--- src/rtl/smg_display_arbiter_if.sv ---
// Display arbitration bus: per-source requests/values in, owner and clamped value out.
interface smg_display_arbiter_if #(
  parameter int N_REQ = 4
);
  logic [N_REQ-1:0]      req;
  logic [N_REQ-1:0][7:0] req_data;   // source i at bits [8i+7:8i]
  logic [N_REQ-1:0]      grant;
  logic [7:0]            disp_data;
  logic                  disp_active;
  logic                  sat_flag;

  // sources drive requests and values, observe the grant and display value
  modport master (
    output req, req_data,
    input  grant, disp_data, disp_active, sat_flag
  );

  // arbiter samples requests and owns the display outputs
  modport slave (
    input  req, req_data,
    output grant, disp_data, disp_active, sat_flag
  );
endinterface

--- src/rtl/smg_display_arbiter.sv ---
// Round-robin owner of the two-digit display with a minimum dwell per grant.
// The shown value is clamped to 0..99; sat_flag marks a clamped value.
module smg_display_arbiter #(
  parameter int         N_REQ       = 4,
  parameter int         HOLD_CYCLES = 50000000,
  parameter int         CNT_W       = 26,
  parameter logic [7:0] IDLE_VALUE  = 8'd0
) (
  input logic                   CLK,
  input logic                   RST,
  smg_display_arbiter_if.slave  bus
);
  localparam int               IDX_W  = (N_REQ > 1) ? $clog2(N_REQ) : 1;
  localparam logic [CNT_W-1:0] RELOAD = CNT_W'(HOLD_CYCLES - 1);

  typedef enum logic {IDLE, HOLD} state_t;

  state_t           state_q, state_d;
  logic [N_REQ-1:0] grant_q, grant_d;
  logic [7:0]       disp_q, disp_d;
  logic             act_q, act_d;
  logic             sat_q, sat_d;
  logic [CNT_W-1:0] cnt_q, cnt_d;
  logic [IDX_W-1:0] last_q, last_d;   // current/most recent owner

  logic [N_REQ-1:0][7:0] clamped;
  logic [N_REQ-1:0]      over;
  logic [IDX_W-1:0]      idx;
  logic [IDX_W-1:0]      win;
  logic                  win_vld;

  // per-source clamp to the displayable range
  for (genvar i = 0; i < N_REQ; i++) begin : g_clamp
    assign over[i]    = bus.req_data[i] > 8'd99;
    assign clamped[i] = over[i] ? 8'd99 : bus.req_data[i];
  end

  // round-robin search from last_q+1; walking backwards lets the nearest
  // requester overwrite farther ones, and last_q itself is checked last
  always_comb begin
    win     = last_q;
    win_vld = 1'b0;
    idx     = last_q;
    for (int k = N_REQ; k >= 1; k--) begin
      idx = IDX_W'((int'(last_q) + k) % N_REQ);
      if (bus.req[idx]) begin
        win     = idx;
        win_vld = 1'b1;
      end
    end
  end

  // next state: dwell countdown, (re)arbitration on expiry, or drop to idle
  always_comb begin
    state_d = state_q;
    grant_d = grant_q;
    disp_d  = disp_q;
    act_d   = act_q;
    sat_d   = sat_q;
    cnt_d   = cnt_q;
    last_d  = last_q;
    if (state_q == HOLD && cnt_q != '0) begin
      cnt_d = cnt_q - 1'b1;
      // owner withdrawn: keep showing the last captured value until expiry
      if (bus.req[last_q]) begin
        disp_d = clamped[last_q];
        sat_d  = over[last_q];
      end
    end else if (win_vld) begin
      // new grant (or owner re-granted) loads the value at the same edge
      state_d      = HOLD;
      grant_d      = '0;
      grant_d[win] = 1'b1;
      last_d       = win;
      cnt_d        = RELOAD;
      act_d        = 1'b1;
      disp_d       = clamped[win];
      sat_d        = over[win];
    end else begin
      state_d = IDLE;
      grant_d = '0;
      act_d   = 1'b0;
      disp_d  = IDLE_VALUE;
      sat_d   = 1'b0;
    end
  end

  // state register; reset points last owner at N_REQ-1 so index 0 wins first
  always_ff @(posedge CLK) begin
    if (RST) begin
      state_q <= IDLE;
      grant_q <= '0;
      disp_q  <= IDLE_VALUE;
      act_q   <= 1'b0;
      sat_q   <= 1'b0;
      cnt_q   <= '0;
      last_q  <= IDX_W'(N_REQ - 1);
    end else begin
      state_q <= state_d;
      grant_q <= grant_d;
      disp_q  <= disp_d;
      act_q   <= act_d;
      sat_q   <= sat_d;
      cnt_q   <= cnt_d;
      last_q  <= last_d;
    end
  end

  assign bus.grant       = grant_q;
  assign bus.disp_data   = disp_q;
  assign bus.disp_active = act_q;
  assign bus.sat_flag    = sat_q;
endmodule

--- src/flat_wrapper.sv ---
// flat-port wrapper written by rule: the top's interface ports become plain ports
module smg_display_arbiter_flat 
#(
  parameter int         N_REQ       = 4,
  parameter int         HOLD_CYCLES = 50000000,
  parameter int         CNT_W       = 26,
  parameter logic [7:0] IDLE_VALUE  = 8'd0
)
  (CLK, RST, bus_req, bus_req_data, bus_grant, bus_disp_data, bus_disp_active, bus_sat_flag);
  smg_display_arbiter_if #(.N_REQ(N_REQ)) bus_i ();
  input logic CLK;
  input logic RST;
  input wire logic [$bits(bus_i.req)-1:0] bus_req;
  input wire logic [$bits(bus_i.req_data)-1:0] bus_req_data;
  output wire logic [$bits(bus_i.grant)-1:0] bus_grant;
  output wire logic [$bits(bus_i.disp_data)-1:0] bus_disp_data;
  output wire logic [$bits(bus_i.disp_active)-1:0] bus_disp_active;
  output wire logic [$bits(bus_i.sat_flag)-1:0] bus_sat_flag;
  assign bus_i.req = bus_req;
  assign bus_i.req_data = bus_req_data;
  assign bus_grant = bus_i.grant;
  assign bus_disp_data = bus_i.disp_data;
  assign bus_disp_active = bus_i.disp_active;
  assign bus_sat_flag = bus_i.sat_flag;
  smg_display_arbiter #(.N_REQ(N_REQ), .HOLD_CYCLES(HOLD_CYCLES), .CNT_W(CNT_W), .IDLE_VALUE(IDLE_VALUE)) u_core (.CLK(CLK), .RST(RST), .bus(bus_i));
endmodule
--- config.mk ---
export PLATFORM = ihp-sg13g2
export DESIGN_NAME = smg_display_arbiter_flat
export DESIGN_NICKNAME = d
export VERILOG_FILES = /design/src/rtl/smg_display_arbiter_if.sv /design/src/rtl/smg_display_arbiter.sv /design/src/flat_wrapper.sv
export SDC_FILE = /design/constraint.sdc
export NUM_CORES = 1
export LEC_CHECK = 0
export ABC_CLOCK_PERIOD_IN_PS = 2100
export BUFFER_PORTS_ARGS = -buffer_cell sg13g2_buf_4
export CORE_AREA = 18 18 118 121
export DETAILED_ROUTE_END_ITERATION = 7
export DIE_AREA = 0 0 136 139
export GPL_ROUTABILITY_DRIVEN = 0
export PLACE_DENSITY = 0.8
export SLEW_MARGIN = 20
export SYNTH_ARGS = -nofsm -noshare
export SYNTH_HDL_FRONTEND = slang
export SYNTH_SLANG_ARGS = --single-unit
--- constraint.sdc ---
create_clock -name CLK -period 2.1 [get_ports CLK]
set_clock_uncertainty 0.05 [all_clocks]
set_input_delay 0.63 -clock CLK [delete_from_list [all_inputs] [get_ports CLK]]
set_output_delay 0.63 -clock CLK [all_outputs]
set_load 0.02 [all_outputs]
Yosys cells after proc, flatten, opt, wreduce, memory -nomap -nowiden --
Cells that the tools add are included. W data, S select, Z words.
Storage, ports and cells: register bits 42, input port bits 38, word-level logic and storage cells 71
Cells by class: add/sub/neg operators 5, magnitude comparators 11, eq/ne operators 1, muxes and demuxes 42, bitwise logic cells 1, reductions and logical operators 5
Operator list (number):
- $mux W8 | 9
- $mux W26 | 2
- $bmux W8 S2 | 2
- $gt A8 B7 Y1 const B | 4
- $reduce_bool A26 Y1 | 1
- $sub A26 B1 Y26 const B | 1
- $lt A2 B3 Y1 const B | 6
- $mux W1 | 16
- $bmux W1 S2 | 7
- $mux W2 | 4
- $add A2 B1 Y2 const B | 2
- $add A2 B2 Y2 const B | 2
- $mux W4 | 1
- $demux W1 S2 | 1
- $ge A2 B1 Y1 const B | 1
- $logic_and A1 B1 Y1 | 2
- $ne A2 B2 Y1 const B | 1
- $reduce_and A2 Y1 | 1
- $reduce_bool A2 Y1 | 1
- $not A1 Y1 | 1

Logic depth before layout (Yosys ltp) --
Gate-level depths: netlist (run 1).
depth after elaboration 12, gate-level depth with buffers 9

Worst setup path before layout (run 1) --
OpenSTA, ideal clock, no wires.
path type input -> register, start point input bus_req[1], end point register u_core.disp_q[5], in the netlist u_core.bus.disp_data[5], library setup time 0.117 ns, arrival 1.668 ns, data required time 1.933 ns, slack 0.265 ns, stages on the path 8, cell sequence buf_1 -> nor2b_1 -> nor3_1 -> nor2_1 -> buf_2 -> mux2_1 -> a221oi_1 -> a21o_1
Between the ends: longest elaborated chain between the ends 10, elaborated cells between the ends (all ways) 23, those cells by class 1 x eq/ne; 22 x mux
RTL lines:
- start: declaration | line flat_wrapper.sv:13 | input wire logic [$bits(bus_i.req)-1:0] bus_req;
- $bmux W1 S2 | line smg_display_arbiter.sv:46 | if (bus.req[idx]) begin
- $mux W1 (implied by the code) | line smg_display_arbiter.sv:46
- $mux W2 (4 in a row) | line smg_display_arbiter.sv:46
- $bmux W8 S2 | line smg_display_arbiter.sv:77 | disp_d = clamped[win];
- $mux W8 (implied by the code) | line smg_display_arbiter.sv:77
- $mux W8 | line smg_display_arbiter.sv:69 | end else if (win_vld) begin
- $mux W8 | line smg_display_arbiter.sv:62 | if (state_q == HOLD && cnt_q != '0) begin
- end signal: assignment | line smg_display_arbiter.sv:101 | disp_q <= disp_d;
- end: declaration | line smg_display_arbiter.sv:20 | logic [7:0] disp_q, disp_d;
Several ways; a longest one is shown, not always the timed one. The select of a mux whose other input is x is not followed. A chain may end at the register's enable or synchronous reset.

Worst setup path after layout (run 1) --
start point register u_core.cnt_q[0], end point register u_core.disp_q[4], in the netlist u_core.bus.disp_data[4]
Between the ends: longest elaborated chain between the ends 3, elaborated cells between the ends (all ways) 4, those cells by class 1 x eq/ne; 1 x mux; 2 x reduce/logical
RTL lines:
- start: declaration | line smg_display_arbiter.sv:23 | logic [CNT_W-1:0] cnt_q, cnt_d;
- start signal: assignment | line smg_display_arbiter.sv:104 | cnt_q <= cnt_d;
- $reduce_bool A26 Y1 * | line smg_display_arbiter.sv:62
- $logic_and A1 B1 Y1 * | line smg_display_arbiter.sv:62
- $ne A2 B2 Y1 (no line) / $mux W8 (equally long branches)
Every way passes the cells marked *; elsewhere a longest branch is shown, timed or not.

==> flow_metrics.env, run 1 <==
export IMPL_slew_headroom_pct=85.0
export IMPL_drive_above_1_share_pct=13.7
export IMPL_max_cap_violations=0
export IMPL_critical_path_endpoint_category="flip-flop"
export IMPL_critical_path_startpoint_type="flip-flop"
export IMPL_die_height_um=139
export IMPL_power_density_nw_per_um2=286
export IMPL_hold_depth=2
export IMPL_slew_violations=0
export IMPL_cts_root_buffer="sg13g2_buf_4"
export IMPL_cp_num_buf_inv=1
export IMPL_mean_number_of_vias_per_cell=6.33
export IMPL_clock_tree_htree_level_count=3
export IMPL_start_util_pct=55.6
export IMPL_cts_num_sinks=41
export IMPL_destination_of_the_worst_hold_path="u_core.bus.grant[1]$_SDFFE_PP0N_"
export IMPL_ctsLongestPathBuffers=2
export IMPL_metal4_routing_resource_usage_after_global_routing_pct=0
export IMPL_floorplan_io_pins=52
export IMPL_drc=0
export IMPL_regToRegStartpoint="u_core.cnt_q[0]$_SDFFE_PP0P_"
export IMPL_worstPathRequired_ps=2140
export IMPL_totalWireLength_mm=11.6
export IMPL_netlist_top_cell_by_area="sg13g2_dfrbpq_1"
export IMPL_finish_utilization_pct=66.0
export IMPL_num_tap_cells=0
export IMPL_fanout_violations=0
export IMPL_detailroute_via_count=3146
export IMPL_layout_min_cycle_time_ps=1770
export IMPL_path_class_of_the_lowest_slack_min_delay_path="flip-flop to flip-flop"
export IMPL_rsz0062_at_grt="false"
export IMPL_fp_coreArea_sq_um=10100
export IMPL_tightestPinTransition_ps=376
export IMPL_critical_path_peak_fanout=8
export IMPL_portBuffers=50
export IMPL_multiInputGateArea_sq_um=3190
export IMPL_min_delay_start="u_core.bus.grant[1]$_SDFFE_PP0N_"
export IMPL_finalNonFillerCells=497
export IMPL_relative_area_change_from_synthesis_to_final_layout_pct=18.7
export IMPL_part_of_the_total_power_dissipated_in_the_clock_network_pct=18.3
export IMPL_dieWidth_um=136
export IMPL_syn_inst=391
export IMPL_setup_reg_to_reg_worst_slack_ps=330
export IMPL_post_cts_resized_instances=0
export IMPL_vdd_drop_max_mv=2.72
export IMPL_register_area_sq_um=2010
export IMPL_combPwrFrac_pct=21.2
export IMPL_design_final_nets=530
export IMPL_postSynth_topFlopCell="sg13g2_dfrbpq_1"
export IMPL_first_global_vias=3057
export IMPL_crit_family="simple AND/OR/NAND/NOR gates"
export IMPL_grt_pass1_wl_mm=19.1
export IMPL_timing_fmax_mhz=566
export IMPL_min_period_over_period_pct=84.1
export IMPL_synth_seq_cells=41
export IMPL_filler_cell_count=529
export IMPL_post_synth_most_frequent_cells="45 x sg13g2_nor2_1, 41 x sg13g2_dfrbpq_1, 38 x sg13g2_nand2_1"
export IMPL_netSwitchingFraction_pct=22.5
export IMPL_antenna_found_initial=0
export IMPL_critPathMaxStageDelay_ps=370
export IMPL_synth_cell_types=39
export IMPL_dp_cells=481
export IMPL_route_antenna_remaining_nets=0
export IMPL_yosys_warn_count=1
export IMPL_r2r_end="u_core.bus.disp_data[4]$_SDFFE_PP0P_"
export IMPL_globalRouteTotalUtil_pct=8.84
export IMPL_gr_usage_metal2_pct=23.3
export IMPL_worstPathCellList="nor4_2 -> and4_1 -> a21o_2 -> buf_1 -> nand3_1 -> o21ai_1"
export IMPL_p_sw_uw=430
export IMPL_timing_setup_critical_path_class="flip-flop to flip-flop"
export IMPL_synth_top_cells_by_area="sg13g2_dfrbpq_1 36%, sg13g2_mux4_1 7.4%, sg13g2_a21oi_1 6.0%"
export IMPL_run_status="completed"
export IMPL_routedWlPerCell_um=23.3
export IMPL_leakage_nw=250
export IMPL_critical_path_slowest_cell="sg13g2_nor4_2"
export IMPL_r2r_worst_path_cells=6
export IMPL_setup_tns_ps=0
export IMPL_arrival_ps=1800
export IMPL_synthMostInstantiatedCell="sg13g2_nor2_1"
export IMPL_globalRoute_busiestLayer="Metal2"
export IMPL_synth_top_cell_area_share_pct=35.6
export IMPL_clkLatencyLatePin_ps=230
export IMPL_globalRoute_totalOverflow=0
export IMPL_cts_made_buffers=9
export IMPL_post_cts_hold_buffer_count=0
export IMPL_tritoncts="built"
export IMPL_firstDrtPassIters=5
export IMPL_avgSynthCellArea_sq_um=14.4
export IMPL_clkTransAtPathRegs_ps=50
export IMPL_grt_use_metal3_pct=13.1
export IMPL_maximum_number_of_pins_on_one_net_before_global_route_repair=9
export IMPL_ys_seq_area_share_pct=35.6
export IMPL_drt_iter0_markers=237
export IMPL_setup_viol=0
export IMPL_detailed_place_hpwl_mm=9.40
export IMPL_netlist_area_sq_um=5640
export IMPL_seq_power_share_pct=60.5
export IMPL_final_hold_viol_count=0
export IMPL_num_rows=27
export IMPL_num_antenna_cells=0
export IMPL_p_int_mw=1.48
export IMPL_cts_post_setup_buffers_inserted=0
export IMPL_die_area_sq_um=18900
[sequential cells by signal, summed over array words and instances, names as in the netlist]
register,count
u_core.state_q,1
u_core.bus.sat_flag,1
u_core.cnt_q,26
u_core.bus.grant,4
u_core.bus.disp_data,7
u_core.last_q,2
[tightest hold or removal path: stages (launching register included)]
cell	delay, ps
sg13g2_dfrbpq_1	180
sg13g2_nand2_1	30
sg13g2_a21oi_1	50
[per-layer routing]
layer   up-vias  wire length, um
Metal1     1596                -
Metal2     1426             6120
Metal4        8              618
Metal5        -               13
Metal3      116             4830
[worst max-delay path by stage]
| stage | start | cells after the start | slack (ps) | endpoint |
|---|---|---|---|---|
| after floorplan | bus_req[1] | 8 | 260 | u_core.bus.disp_data[5]$_SDFFE_PP0P_ |
| after detailed placement | bus_req[1] | 7 | 160 | u_core.bus.disp_data[4]$_SDFFE_PP0P_ |
| after CTS | u_core.cnt_q[0]$_SDFFE_PP0P_ | 6 | 320 | u_core.bus.disp_data[4]$_SDFFE_PP0P_ |
| after global routing | u_core.cnt_q[0]$_SDFFE_PP0P_ | 8 | 140 | u_core.cnt_q[12]$_SDFFE_PP0P_ |
| after global placement | bus_req[1] | 7 | 230 | u_core.bus.disp_data[4]$_SDFFE_PP0P_ |
| final | u_core.cnt_q[0]$_SDFFE_PP0P_ | 6 | 330 | u_core.bus.disp_data[4]$_SDFFE_PP0P_ |
[cell usage in the layout (no fill, tap or decap)]
cell and count:
sg13g2_a21o_1 6, sg13g2_a21o_2 1, sg13g2_a21oi_1 37, sg13g2_a21oi_2 1
sg13g2_a221oi_1 8, sg13g2_a22oi_1 5, sg13g2_and2_1 11, sg13g2_and3_1 5
sg13g2_and4_1 3, sg13g2_buf_1 25, sg13g2_buf_4 59, sg13g2_dfrbpq_1 41
sg13g2_inv_1 27, sg13g2_mux2_1 5, sg13g2_mux4_1 11, sg13g2_nand2_1 38
sg13g2_nand2_2 1, sg13g2_nand2b_1 9, sg13g2_nand2b_2 1, sg13g2_nand3_1 17
sg13g2_nand3b_1 3, sg13g2_nand4_1 4, sg13g2_nor2_1 45, sg13g2_nor2_2 1
sg13g2_nor2b_1 5, sg13g2_nor3_1 27, sg13g2_nor3_2 2, sg13g2_nor4_1 11
sg13g2_nor4_2 2, sg13g2_o21ai_1 35, sg13g2_or2_1 5, sg13g2_or4_1 1
sg13g2_tiehi 41, sg13g2_tielo 1, sg13g2_xnor2_1 2, sg13g2_xor2_1 1
[cell type report]
type	count	area share (%)
Multi-Input combinational cell	303	47.7
Sequential cell	41	30.0
Timing Repair Buffer	75	13.6
Tie cell	42	4.56
Clock buffer	9	1.95
Inverter	20	1.63
Clock inverter	7	0.570
[power by group through the flow]
stage                     registers [mW]  logic (mW)  clock network [mW]
after floorplan                     1.17       0.279                   0
after global placement              1.17       0.391                   0
after global routing                1.16       0.446               0.397
final                               1.16       0.406               0.351
after CTS                           1.16       0.403               0.364
after detailed placement            1.17       0.401                   0
[per-stage QoR]
stage / hold WS, ps / cell area [sq um] / setup WS (ps) / power (mW)
after global routing: 265 / 6690 / 144 / 2.01
after detailed placement: 243 / 6520 / 160 / 1.57
after floorplan: 223 / 5930 / 265 / 1.45
after CTS: 256 / 6690 / 321 / 1.92
after global placement: 236 / 6520 / 228 / 1.56
final: 252 / 6690 / 334 / 1.91
[cells by family (layout without fill, tap and decap cells)]
logic type	Yosys count	count (layout)	synth area share, %
flops	41	41	35.6
xor+xnor	3	3	0.773
compound gates	93	93	16.5
buf+inv	45	111	7.47
mux	16	16	9.05
simple gates	191	191	30.3
other cells	2	42	0.258
(Power assumes the default switching activity.)
==> inputs of run 2 (changes only) <==
--- a/config.mk
+++ b/config.mk
@@ -5,13 +5,14 @@
 export SDC_FILE = /design/constraint.sdc
 export NUM_CORES = 1
 export LEC_CHECK = 0
-export ABC_CLOCK_PERIOD_IN_PS = 2100
+export ABC_AREA = 1
+export ABC_CLOCK_PERIOD_IN_PS = 1600
 export BUFFER_PORTS_ARGS = -buffer_cell sg13g2_buf_4
-export CORE_AREA = 18 18 118 121
+export CORE_AREA = 18 18 126 129
 export DETAILED_ROUTE_END_ITERATION = 7
-export DIE_AREA = 0 0 136 139
+export DIE_AREA = 0 0 144 147
 export GPL_ROUTABILITY_DRIVEN = 0
-export PLACE_DENSITY = 0.8
+export PLACE_DENSITY = 0.76
 export SLEW_MARGIN = 20
 export SYNTH_ARGS = -nofsm -noshare
 export SYNTH_HDL_FRONTEND = slang
==> constraint.sdc (replaced) <==
create_clock -name CLK -period 1.6 [get_ports CLK]
set_clock_uncertainty 0.05 [all_clocks]
set_input_delay 0.48 -clock CLK [delete_from_list [all_inputs] [get_ports CLK]]
set_output_delay 0.48 -clock CLK [all_outputs]
set_load 0.02 [all_outputs]
==> run 2 against run 1 <==
The run now ends with setup timing unresolved. Total power grew 83%. Synthesized area grew 5.7%. Non-clock buffer count grew 82. Global-route usage is essentially flat. Worst setup slack lost 460 ps. Sequential power grew 39%. Largest cell class unchanged.
==> flow_metrics.env, run 2 <==
export IMPL_synth_cell_types=27
export IMPL_totalWireLength_mm=13.6
export IMPL_largest_register_ff_count=26
export IMPL_finish_utilization_pct=68.5
export IMPL_layout_min_cycle_time_ps=1720
export IMPL_critPathMaxStageDelay_ps=190
export IMPL_vdd_drop_max_mv=6.67
export IMPL_maximum_number_of_pins_on_one_net_before_global_route_repair=9
export IMPL_synth_seq_cells=41
export IMPL_portBuffers=50
export IMPL_fanout_violations=0
export IMPL_antenna_found_initial=0
export IMPL_detailed_place_hpwl_mm=10.8
export IMPL_synth_top_cell_area_share_pct=33.7
export IMPL_ys_seq_area_share_pct=33.7
export IMPL_num_tap_cells=0
export IMPL_power_density_nw_per_um2=433
export IMPL_num_rows=29
export IMPL_post_route_setup_slack_ps=-124
export IMPL_cts_num_sinks=41
export IMPL_finalNonFillerCells=702
export IMPL_regToRegStartpoint="u_core.cnt_q[2]$_SDFFE_PP0P_"
export IMPL_clkLatencyLatePin_ps=230
export IMPL_critical_path_endpoint_category="flip-flop"
export IMPL_synth_top_cells_by_area="sg13g2_dfrbpq_1 34%, sg13g2_nand2_1 12%, sg13g2_nor2_1 11%"
export IMPL_largest_register="u_core.cnt_q"
export IMPL_layout_common_cells="92 x sg13g2_nand2_1, 86 x sg13g2_nor2_1, 81 x sg13g2_buf_1"
export IMPL_drt_iter0_markers=227
export IMPL_r2r_end="u_core.cnt_q[4]$_SDFFE_PP0P_"
export IMPL_worstPathCellList="nor2_2 -> nand3_1 -> buf_4 -> nor3_2 -> nand4_1 -> buf_2 -> nor3_2 -> nand4_1 -> nand2_2 -> buf_8 -> nand2_2 -> buf_8 -> nand2_1 -> a21oi_1"
export IMPL_first_global_vias=3717
export IMPL_run_status="finished, violations left"
export IMPL_critical_path_startpoint_type="flip-flop"
export IMPL_hold_depth=2
export IMPL_arrival_ps=1790
export IMPL_post_synth_most_frequent_cells="99 x sg13g2_nand2_1, 92 x sg13g2_nor2_1, 54 x sg13g2_nand3_1"
export IMPL_timing_fmax_mhz=580
export IMPL_timing_setup_critical_path_class="flip-flop to flip-flop"
export IMPL_slew_headroom_pct=86.5
export IMPL_critical_path_peak_fanout=8
export IMPL_fin_worst_hold_slack_ps=265
export IMPL_r2r_worst_path_cells=14
export IMPL_fp_coreArea_sq_um=11800
export IMPL_detailroute_via_count=3869
export IMPL_num_antenna_cells=0
export IMPL_totalPowerFinal_mw=3.50
export IMPL_worstPathRequired_ps=1660
export IMPL_synthMostInstantiatedCell="sg13g2_nand2_1"
export IMPL_grt_pass1_wl_mm=21.9
export IMPL_globalRoute_totalOverflow=0
export IMPL_mean_number_of_vias_per_cell=5.51
export IMPL_dieWidth_um=144
export IMPL_yosys_warn_count=1
export IMPL_cts_root_buffer="sg13g2_buf_4"
export IMPL_path_class_of_the_lowest_slack_min_delay_path="flip-flop to flip-flop"
export IMPL_drive_above_1_share_pct=19.1
export IMPL_ctsLongestPathBuffers=2
export IMPL_tritoncts="built"
export IMPL_synth_simple_gate_area_share_pct=44.3
export IMPL_post_cts_hold_buffer_count=0
export IMPL_destination_of_the_worst_hold_path="u_core.bus.grant[0]$_SDFFE_PP0N_"
export IMPL_globalRouteTotalUtil_pct=8.85
export IMPL_relative_area_change_from_synthesis_to_final_layout_pct=35.6
export IMPL_netlist_top_cell_by_area="sg13g2_dfrbpq_1"
export IMPL_synthMuxAreaShare_pct=0
export IMPL_dp_cells=672
export IMPL_design_final_nets=735
export IMPL_final_hold_viol_count=0
export IMPL_clkTransAtPathRegs_ps=50
export IMPL_max_cap_violations=0
export IMPL_setup_reg_to_reg_worst_slack_ps=-120
export IMPL_route_antenna_remaining_nets=0
export IMPL_routedWlPerCell_um=19.3
export IMPL_cts_made_buffers=9
export IMPL_leakage_nw=281
export IMPL_cp_startpoint="u_core.cnt_q[2]$_SDFFE_PP0P_"
export IMPL_start_util_pct=50.5
export IMPL_layout_commonest_cell="sg13g2_nand2_1"
export IMPL_drc=0
export IMPL_netlist_area_sq_um=5960
export IMPL_xor_xnor_share_of_the_synthesized_area_pct=3.17
export IMPL_slew_violations=0
export IMPL_clock_tree_htree_level_count=3
export IMPL_min_period_over_period_pct=108
export IMPL_floorplan_io_pins=52
export IMPL_syn_inst=514
export IMPL_die_height_um=147
export IMPL_tightestPinTransition_ps=340
export IMPL_firstDrtPassIters=4
export IMPL_critical_path_slowest_cell="sg13g2_dfrbpq_2"
export IMPL_die_area_sq_um=21200
export IMPL_rsz0062_at_grt="true"
export IMPL_postSynth_topFlopCell="sg13g2_dfrbpq_1"
export IMPL_min_delay_start="u_core.bus.grant[0]$_SDFFE_PP0N_"
export IMPL_failed_checks="setup timing"
export IMPL_pre_cts_ws_ps=-315
export IMPL_combinational_family_with_the_most_area_after_synthesis="simple AND/OR/NAND/NOR gates"
export IMPL_avgSynthCellArea_sq_um=11.6
export IMPL_setup_viol=40
export IMPL_synth_compound_area_share_pct=10.5
## run 2: cell count changes after synthesis, sizes merged, moves of 11 or more
cell,before,now
nand2,39,111
nor2,46,94
mux4,11,0
inv,20,45
o21ai,35,20
nor4,13,1
and2,11,0
nand3,17,54
nor2b,5,18
## run 2: cell families after synthesis
family | Yosys count
AOI/OAI and AO/OA | 67
xor gates and xnor gates | 13
buffers and inverters | 70
DFF | 41
other | 2
and+or+nand+nor | 321
## run 2: worst max-delay path by stage
| stage | endpoint | slack (ps) | depth (start not counted) |
|---|---|---|---|
| final | u_core.cnt_q[4]$_SDFFE_PP0P_ | -120 | 14 |
| after global routing | u_core.cnt_q[5]$_SDFFE_PP0P_ | -280 | 14 |
| after CTS | u_core.cnt_q[22]$_SDFFE_PP0P_ | -90 | 13 |
| after detailed placement | u_core.bus.disp_data[3]$_SDFFE_PP0P_ | -310 | 18 |
| after global placement | u_core.bus.disp_data[6]$_SDFFE_PP0P_ | -230 | 17 |
| after floorplan | u_core.cnt_q[1]$_SDFFE_PP0P_ | -130 | 13 |
## run 2: critical path, delay by kind of cell, from the launching register on
family / cells / cell delay [ps]
simple gates: 9 / 860
flops: 1 / 190
compound gates: 1 / 60
buf+inv: 4 / 430
## run 2: power breakdown
group,switching (mW),internal (mW),total [mW]
Sequential,0.0627,1.55,1.61
Clock,0.254,0.220,0.474
Combinational,0.755,0.663,1.42
Total,1.07,2.43,3.50
## run 2: layout make-up
type | count | area, sq um
Fill cell | 605 | 3710
Multi-Input combinational cell | 401 | 3570
Sequential cell | 41 | 2020
Timing Repair Buffer | 157 | 1770
Tie cell | 42 | 305
Inverter | 45 | 252
Clock buffer | 9 | 131
Clock inverter | 7 | 38.1
## run 2: routing by layer
layer / GRT usage [%] / up-vias / routed length [um]
Metal3: 11.6 / 134 / 5140
Metal5: 0 / - / 18
Metal4: 0.200 / 2 / 814
Metal2: 25.7 / 1707 / 7610
Metal1: - / 2026 / -
## run 2: what timing repair did
| action | CTS | global route |
|---|---|---|
| setup buffers | 4 | 10 |
| resized for setup | 12 | 29 |
| endpoints found under the setup margin | 40 | 41 |
| pin swaps | 4 | 7 |
## run 2: through the flow
| step | cell area, sq um | TNS [ps] |
|---|---|---|
| after CTS | 7860 | -2490 |
| after detailed placement | 7600 | -5130 |
| after global routing | 8080 | -9490 |
| after global placement | 7600 | -2990 |
| after floorplan | 6300 | -3690 |
| final | 8080 | -3230 |
==> inputs of run 3 (changes only) <==
--- a/config.mk
+++ b/config.mk
@@ -13,6 +13,7 @@
 export DIE_AREA = 0 0 144 147
 export GPL_ROUTABILITY_DRIVEN = 0
 export PLACE_DENSITY = 0.76
+export RECOVER_POWER = 50
 export SLEW_MARGIN = 20
 export SYNTH_ARGS = -nofsm -noshare
 export SYNTH_HDL_FRONTEND = slang
==> run 3 against run 2 <==
The flow still finishes with violations (setup timing). Register-to-register slack about the same. Clock power is essentially flat. First-iteration DRC count rose by 4.0%. Global-route usage unchanged. Cell area shrank 0.54%. Worst setup slack barely moved. Critical path depth stayed put. Critical path type unchanged.
==> flow_metrics.env, run 3 (synthesized netlist as in run 2, its figures left out) <==
export IMPL_cts_num_sinks=41
export IMPL_p_sw_mw=1.07
export IMPL_num_antenna_cells=0
export IMPL_largest_register_ff_count=26
export IMPL_critical_path_endpoint_category="flip-flop"
export IMPL_crit_end="u_core.cnt_q[5]$_SDFFE_PP0P_"
export IMPL_timing_fmax_mhz=580
export IMPL_min_period_over_period_pct=108
export IMPL_layout_commonest_cell="sg13g2_nand2_1"
export IMPL_tritoncts="built"
export IMPL_totalPowerFinal_mw=3.48
export IMPL_critPathMostFrequentCell="sg13g2_nand2_2"
export IMPL_ctsLongestPathBuffers=2
export IMPL_r2r_end="u_core.cnt_q[5]$_SDFFE_PP0P_"
export IMPL_routedWlPerCell_um=19.3
export IMPL_timing_setup_critical_path_class="flip-flop to flip-flop"
export IMPL_globalRouteTotalUtil_pct=8.85
export IMPL_pre_cts_ws_ps=-315
export IMPL_fin_worst_hold_slack_ps=264
export IMPL_critical_path_slowest_cell="sg13g2_dfrbpq_2"
export IMPL_path_class_of_the_lowest_slack_min_delay_path="flip-flop to flip-flop"
export IMPL_slew_violations=0
export IMPL_post_cts_hold_buffer_count=0
export IMPL_die_height_um=147
export IMPL_largest_register="u_core.cnt_q"
export IMPL_run_status="finished, violations left"
export IMPL_die_area_sq_um=21200
export IMPL_cts_root_buffer="sg13g2_buf_4"
export IMPL_register_area_sq_um=2020
export IMPL_r2r_worst_path_cells=14
export IMPL_fp_coreArea_sq_um=11800
export IMPL_detailed_place_hpwl_mm=10.8
export IMPL_floorplan_io_pins=52
export IMPL_setup_viol=40
export IMPL_critical_path_peak_fanout=8
export IMPL_globalRoute_totalOverflow=0
export IMPL_portBuffers=50
export IMPL_num_rows=29
export IMPL_hold_depth=2
export IMPL_finish_utilization_pct=68.1
export IMPL_drive_above_1_share_pct=18.2
export IMPL_setup_reg_to_reg_worst_slack_ps=-120
export IMPL_relative_area_change_from_synthesis_to_final_layout_pct=34.8
export IMPL_route_antenna_remaining_nets=0
export IMPL_layout_min_cycle_time_ps=1720
export IMPL_dpl_cell_area_sq_um=7600
export IMPL_power_density_nw_per_um2=433
export IMPL_start_util_pct=50.5
export IMPL_cp_startpoint="u_core.cnt_q[2]$_SDFFE_PP0P_"
export IMPL_leakage_nw=282
export IMPL_critical_path_startpoint_type="flip-flop"
export IMPL_worstPathCellList="nor2_2 -> nand3_1 -> buf_4 -> nor3_2 -> nand4_1 -> buf_2 -> nor3_2 -> nand4_1 -> nand2_2 -> buf_8 -> nand2_2 -> buf_8 -> nand2_2 -> a21oi_2"
export IMPL_post_route_setup_slack_ps=-124
export IMPL_detailroute_via_count=3852
export IMPL_firstDrtPassIters=4
export IMPL_num_tap_cells=0
export IMPL_first_global_vias=3717
export IMPL_totalWireLength_mm=13.6
export IMPL_combPwrFrac_pct=40.2
export IMPL_netSwitchingFraction_pct=30.7
export IMPL_fanout_violations=0
export IMPL_stdcell_area_sq_um=8030
export IMPL_arrival_ps=1790
export IMPL_regToRegStartpoint="u_core.cnt_q[2]$_SDFFE_PP0P_"
export IMPL_multiInputGateArea_sq_um=3570
export IMPL_max_cap_violations=0
export IMPL_worstPathRequired_ps=1660
export IMPL_layout_common_cells="92 x sg13g2_nand2_1, 87 x sg13g2_buf_1, 86 x sg13g2_nor2_1"
export IMPL_cts_made_buffers=9
export IMPL_failed_checks="setup timing"
export IMPL_dieWidth_um=144
export IMPL_maximum_number_of_pins_on_one_net_before_global_route_repair=9
export IMPL_drc=0
export IMPL_critPathMaxStageDelay_ps=190
export IMPL_p_int_mw=2.41
export IMPL_clock_tree_htree_level_count=3
export IMPL_filler_cell_count=611
export IMPL_clkLatencyLatePin_ps=240
export IMPL_drt_iter0_markers=236
export IMPL_part_of_the_total_power_dissipated_in_the_clock_network_pct=13.6
export IMPL_antenna_found_initial=0
export IMPL_grt_pass1_wl_mm=21.9
export IMPL_slew_headroom_pct=86.7
export IMPL_clkTransAtPathRegs_ps=40
export IMPL_design_final_nets=735
export IMPL_rsz0062_at_grt="true"
export IMPL_tightestPinTransition_ps=334
export IMPL_final_hold_viol_count=0
export IMPL_vdd_drop_max_mv=6.67
export IMPL_seq_power_share_pct=46.2
export IMPL_mean_number_of_vias_per_cell=5.49
==> run 3: worst min-delay path by stage <==
stage	from	to	slack, ps
after global placement	u_core.cnt_q[25]$_SDFFE_PP0P_	u_core.cnt_q[25]$_SDFFE_PP0P_	240
after floorplan	u_core.cnt_q[25]$_SDFFE_PP0P_	u_core.cnt_q[25]$_SDFFE_PP0P_	220
after CTS	u_core.cnt_q[25]$_SDFFE_PP0P_	u_core.cnt_q[25]$_SDFFE_PP0P_	270
after detailed placement	u_core.cnt_q[25]$_SDFFE_PP0P_	u_core.cnt_q[25]$_SDFFE_PP0P_	250
after global routing	u_core.cnt_q[25]$_SDFFE_PP0P_	u_core.cnt_q[25]$_SDFFE_PP0P_	290
final	u_core.bus.grant[0]$_SDFFE_PP0N_	u_core.bus.grant[0]$_SDFFE_PP0N_	260
==> run 3: worst max-delay path, delay by kind of cell (launching register included) <==
kind / cells / cell delay (ps)
and+or+nand+nor: 9 / 860
DFF: 1 / 190
buffers and inverters: 4 / 440
AOI/OAI and AO/OA: 1 / 60
==> run 3: through the flow <==
| stage | instances | setup TNS (ps) |
|---|---|---|
| global route | 702 | -9490 |
| finish | 702 | -3320 |
| detailed placement | 672 | -5130 |
| floorplan | 554 | -3690 |
| global placement | 672 | -2990 |
| CTS | 692 | -2490 |
==> run 3: layout make-up <==
cell class                      instances  area share, %
Multi-Input combinational cell        401           44.4
Inverter                               45           3.14
Clock buffer                            9           1.63
Timing Repair Buffer                  157           21.5
Clock inverter                          7          0.474
Tie cell                               42           3.79
Sequential cell                        41           25.1
==> run 3: metal layers <==
layer | up-vias | wire [um] | GRT usage (%)
Metal1 | 2025 | - | -
Metal2 | 1692 | 7640 | 25.7
Metal3 | 133 | 5120 | 11.6
Metal4 | 2 | 799 | 0.200
Metal5 | - | 18 | 0
==> run 3: power by group through the flow <==
stage	Combinational, mW	Clock (mW)	Sequential, mW
global route	1.56	0.514	1.62
CTS	1.32	0.477	1.61
finish	1.40	0.474	1.61
global placement	1.25	0	1.62
detailed placement	1.29	0	1.63
floorplan	0.808	0	1.64
==> run 3: timing repair <==
action                     CTS  global route
gates resized for setup     12            29
setup endpoints to repair   40            41
hold endpoints to repair     0             0
pin swaps                    4             7
gates cloned                 0             0
setup buffers                4            10
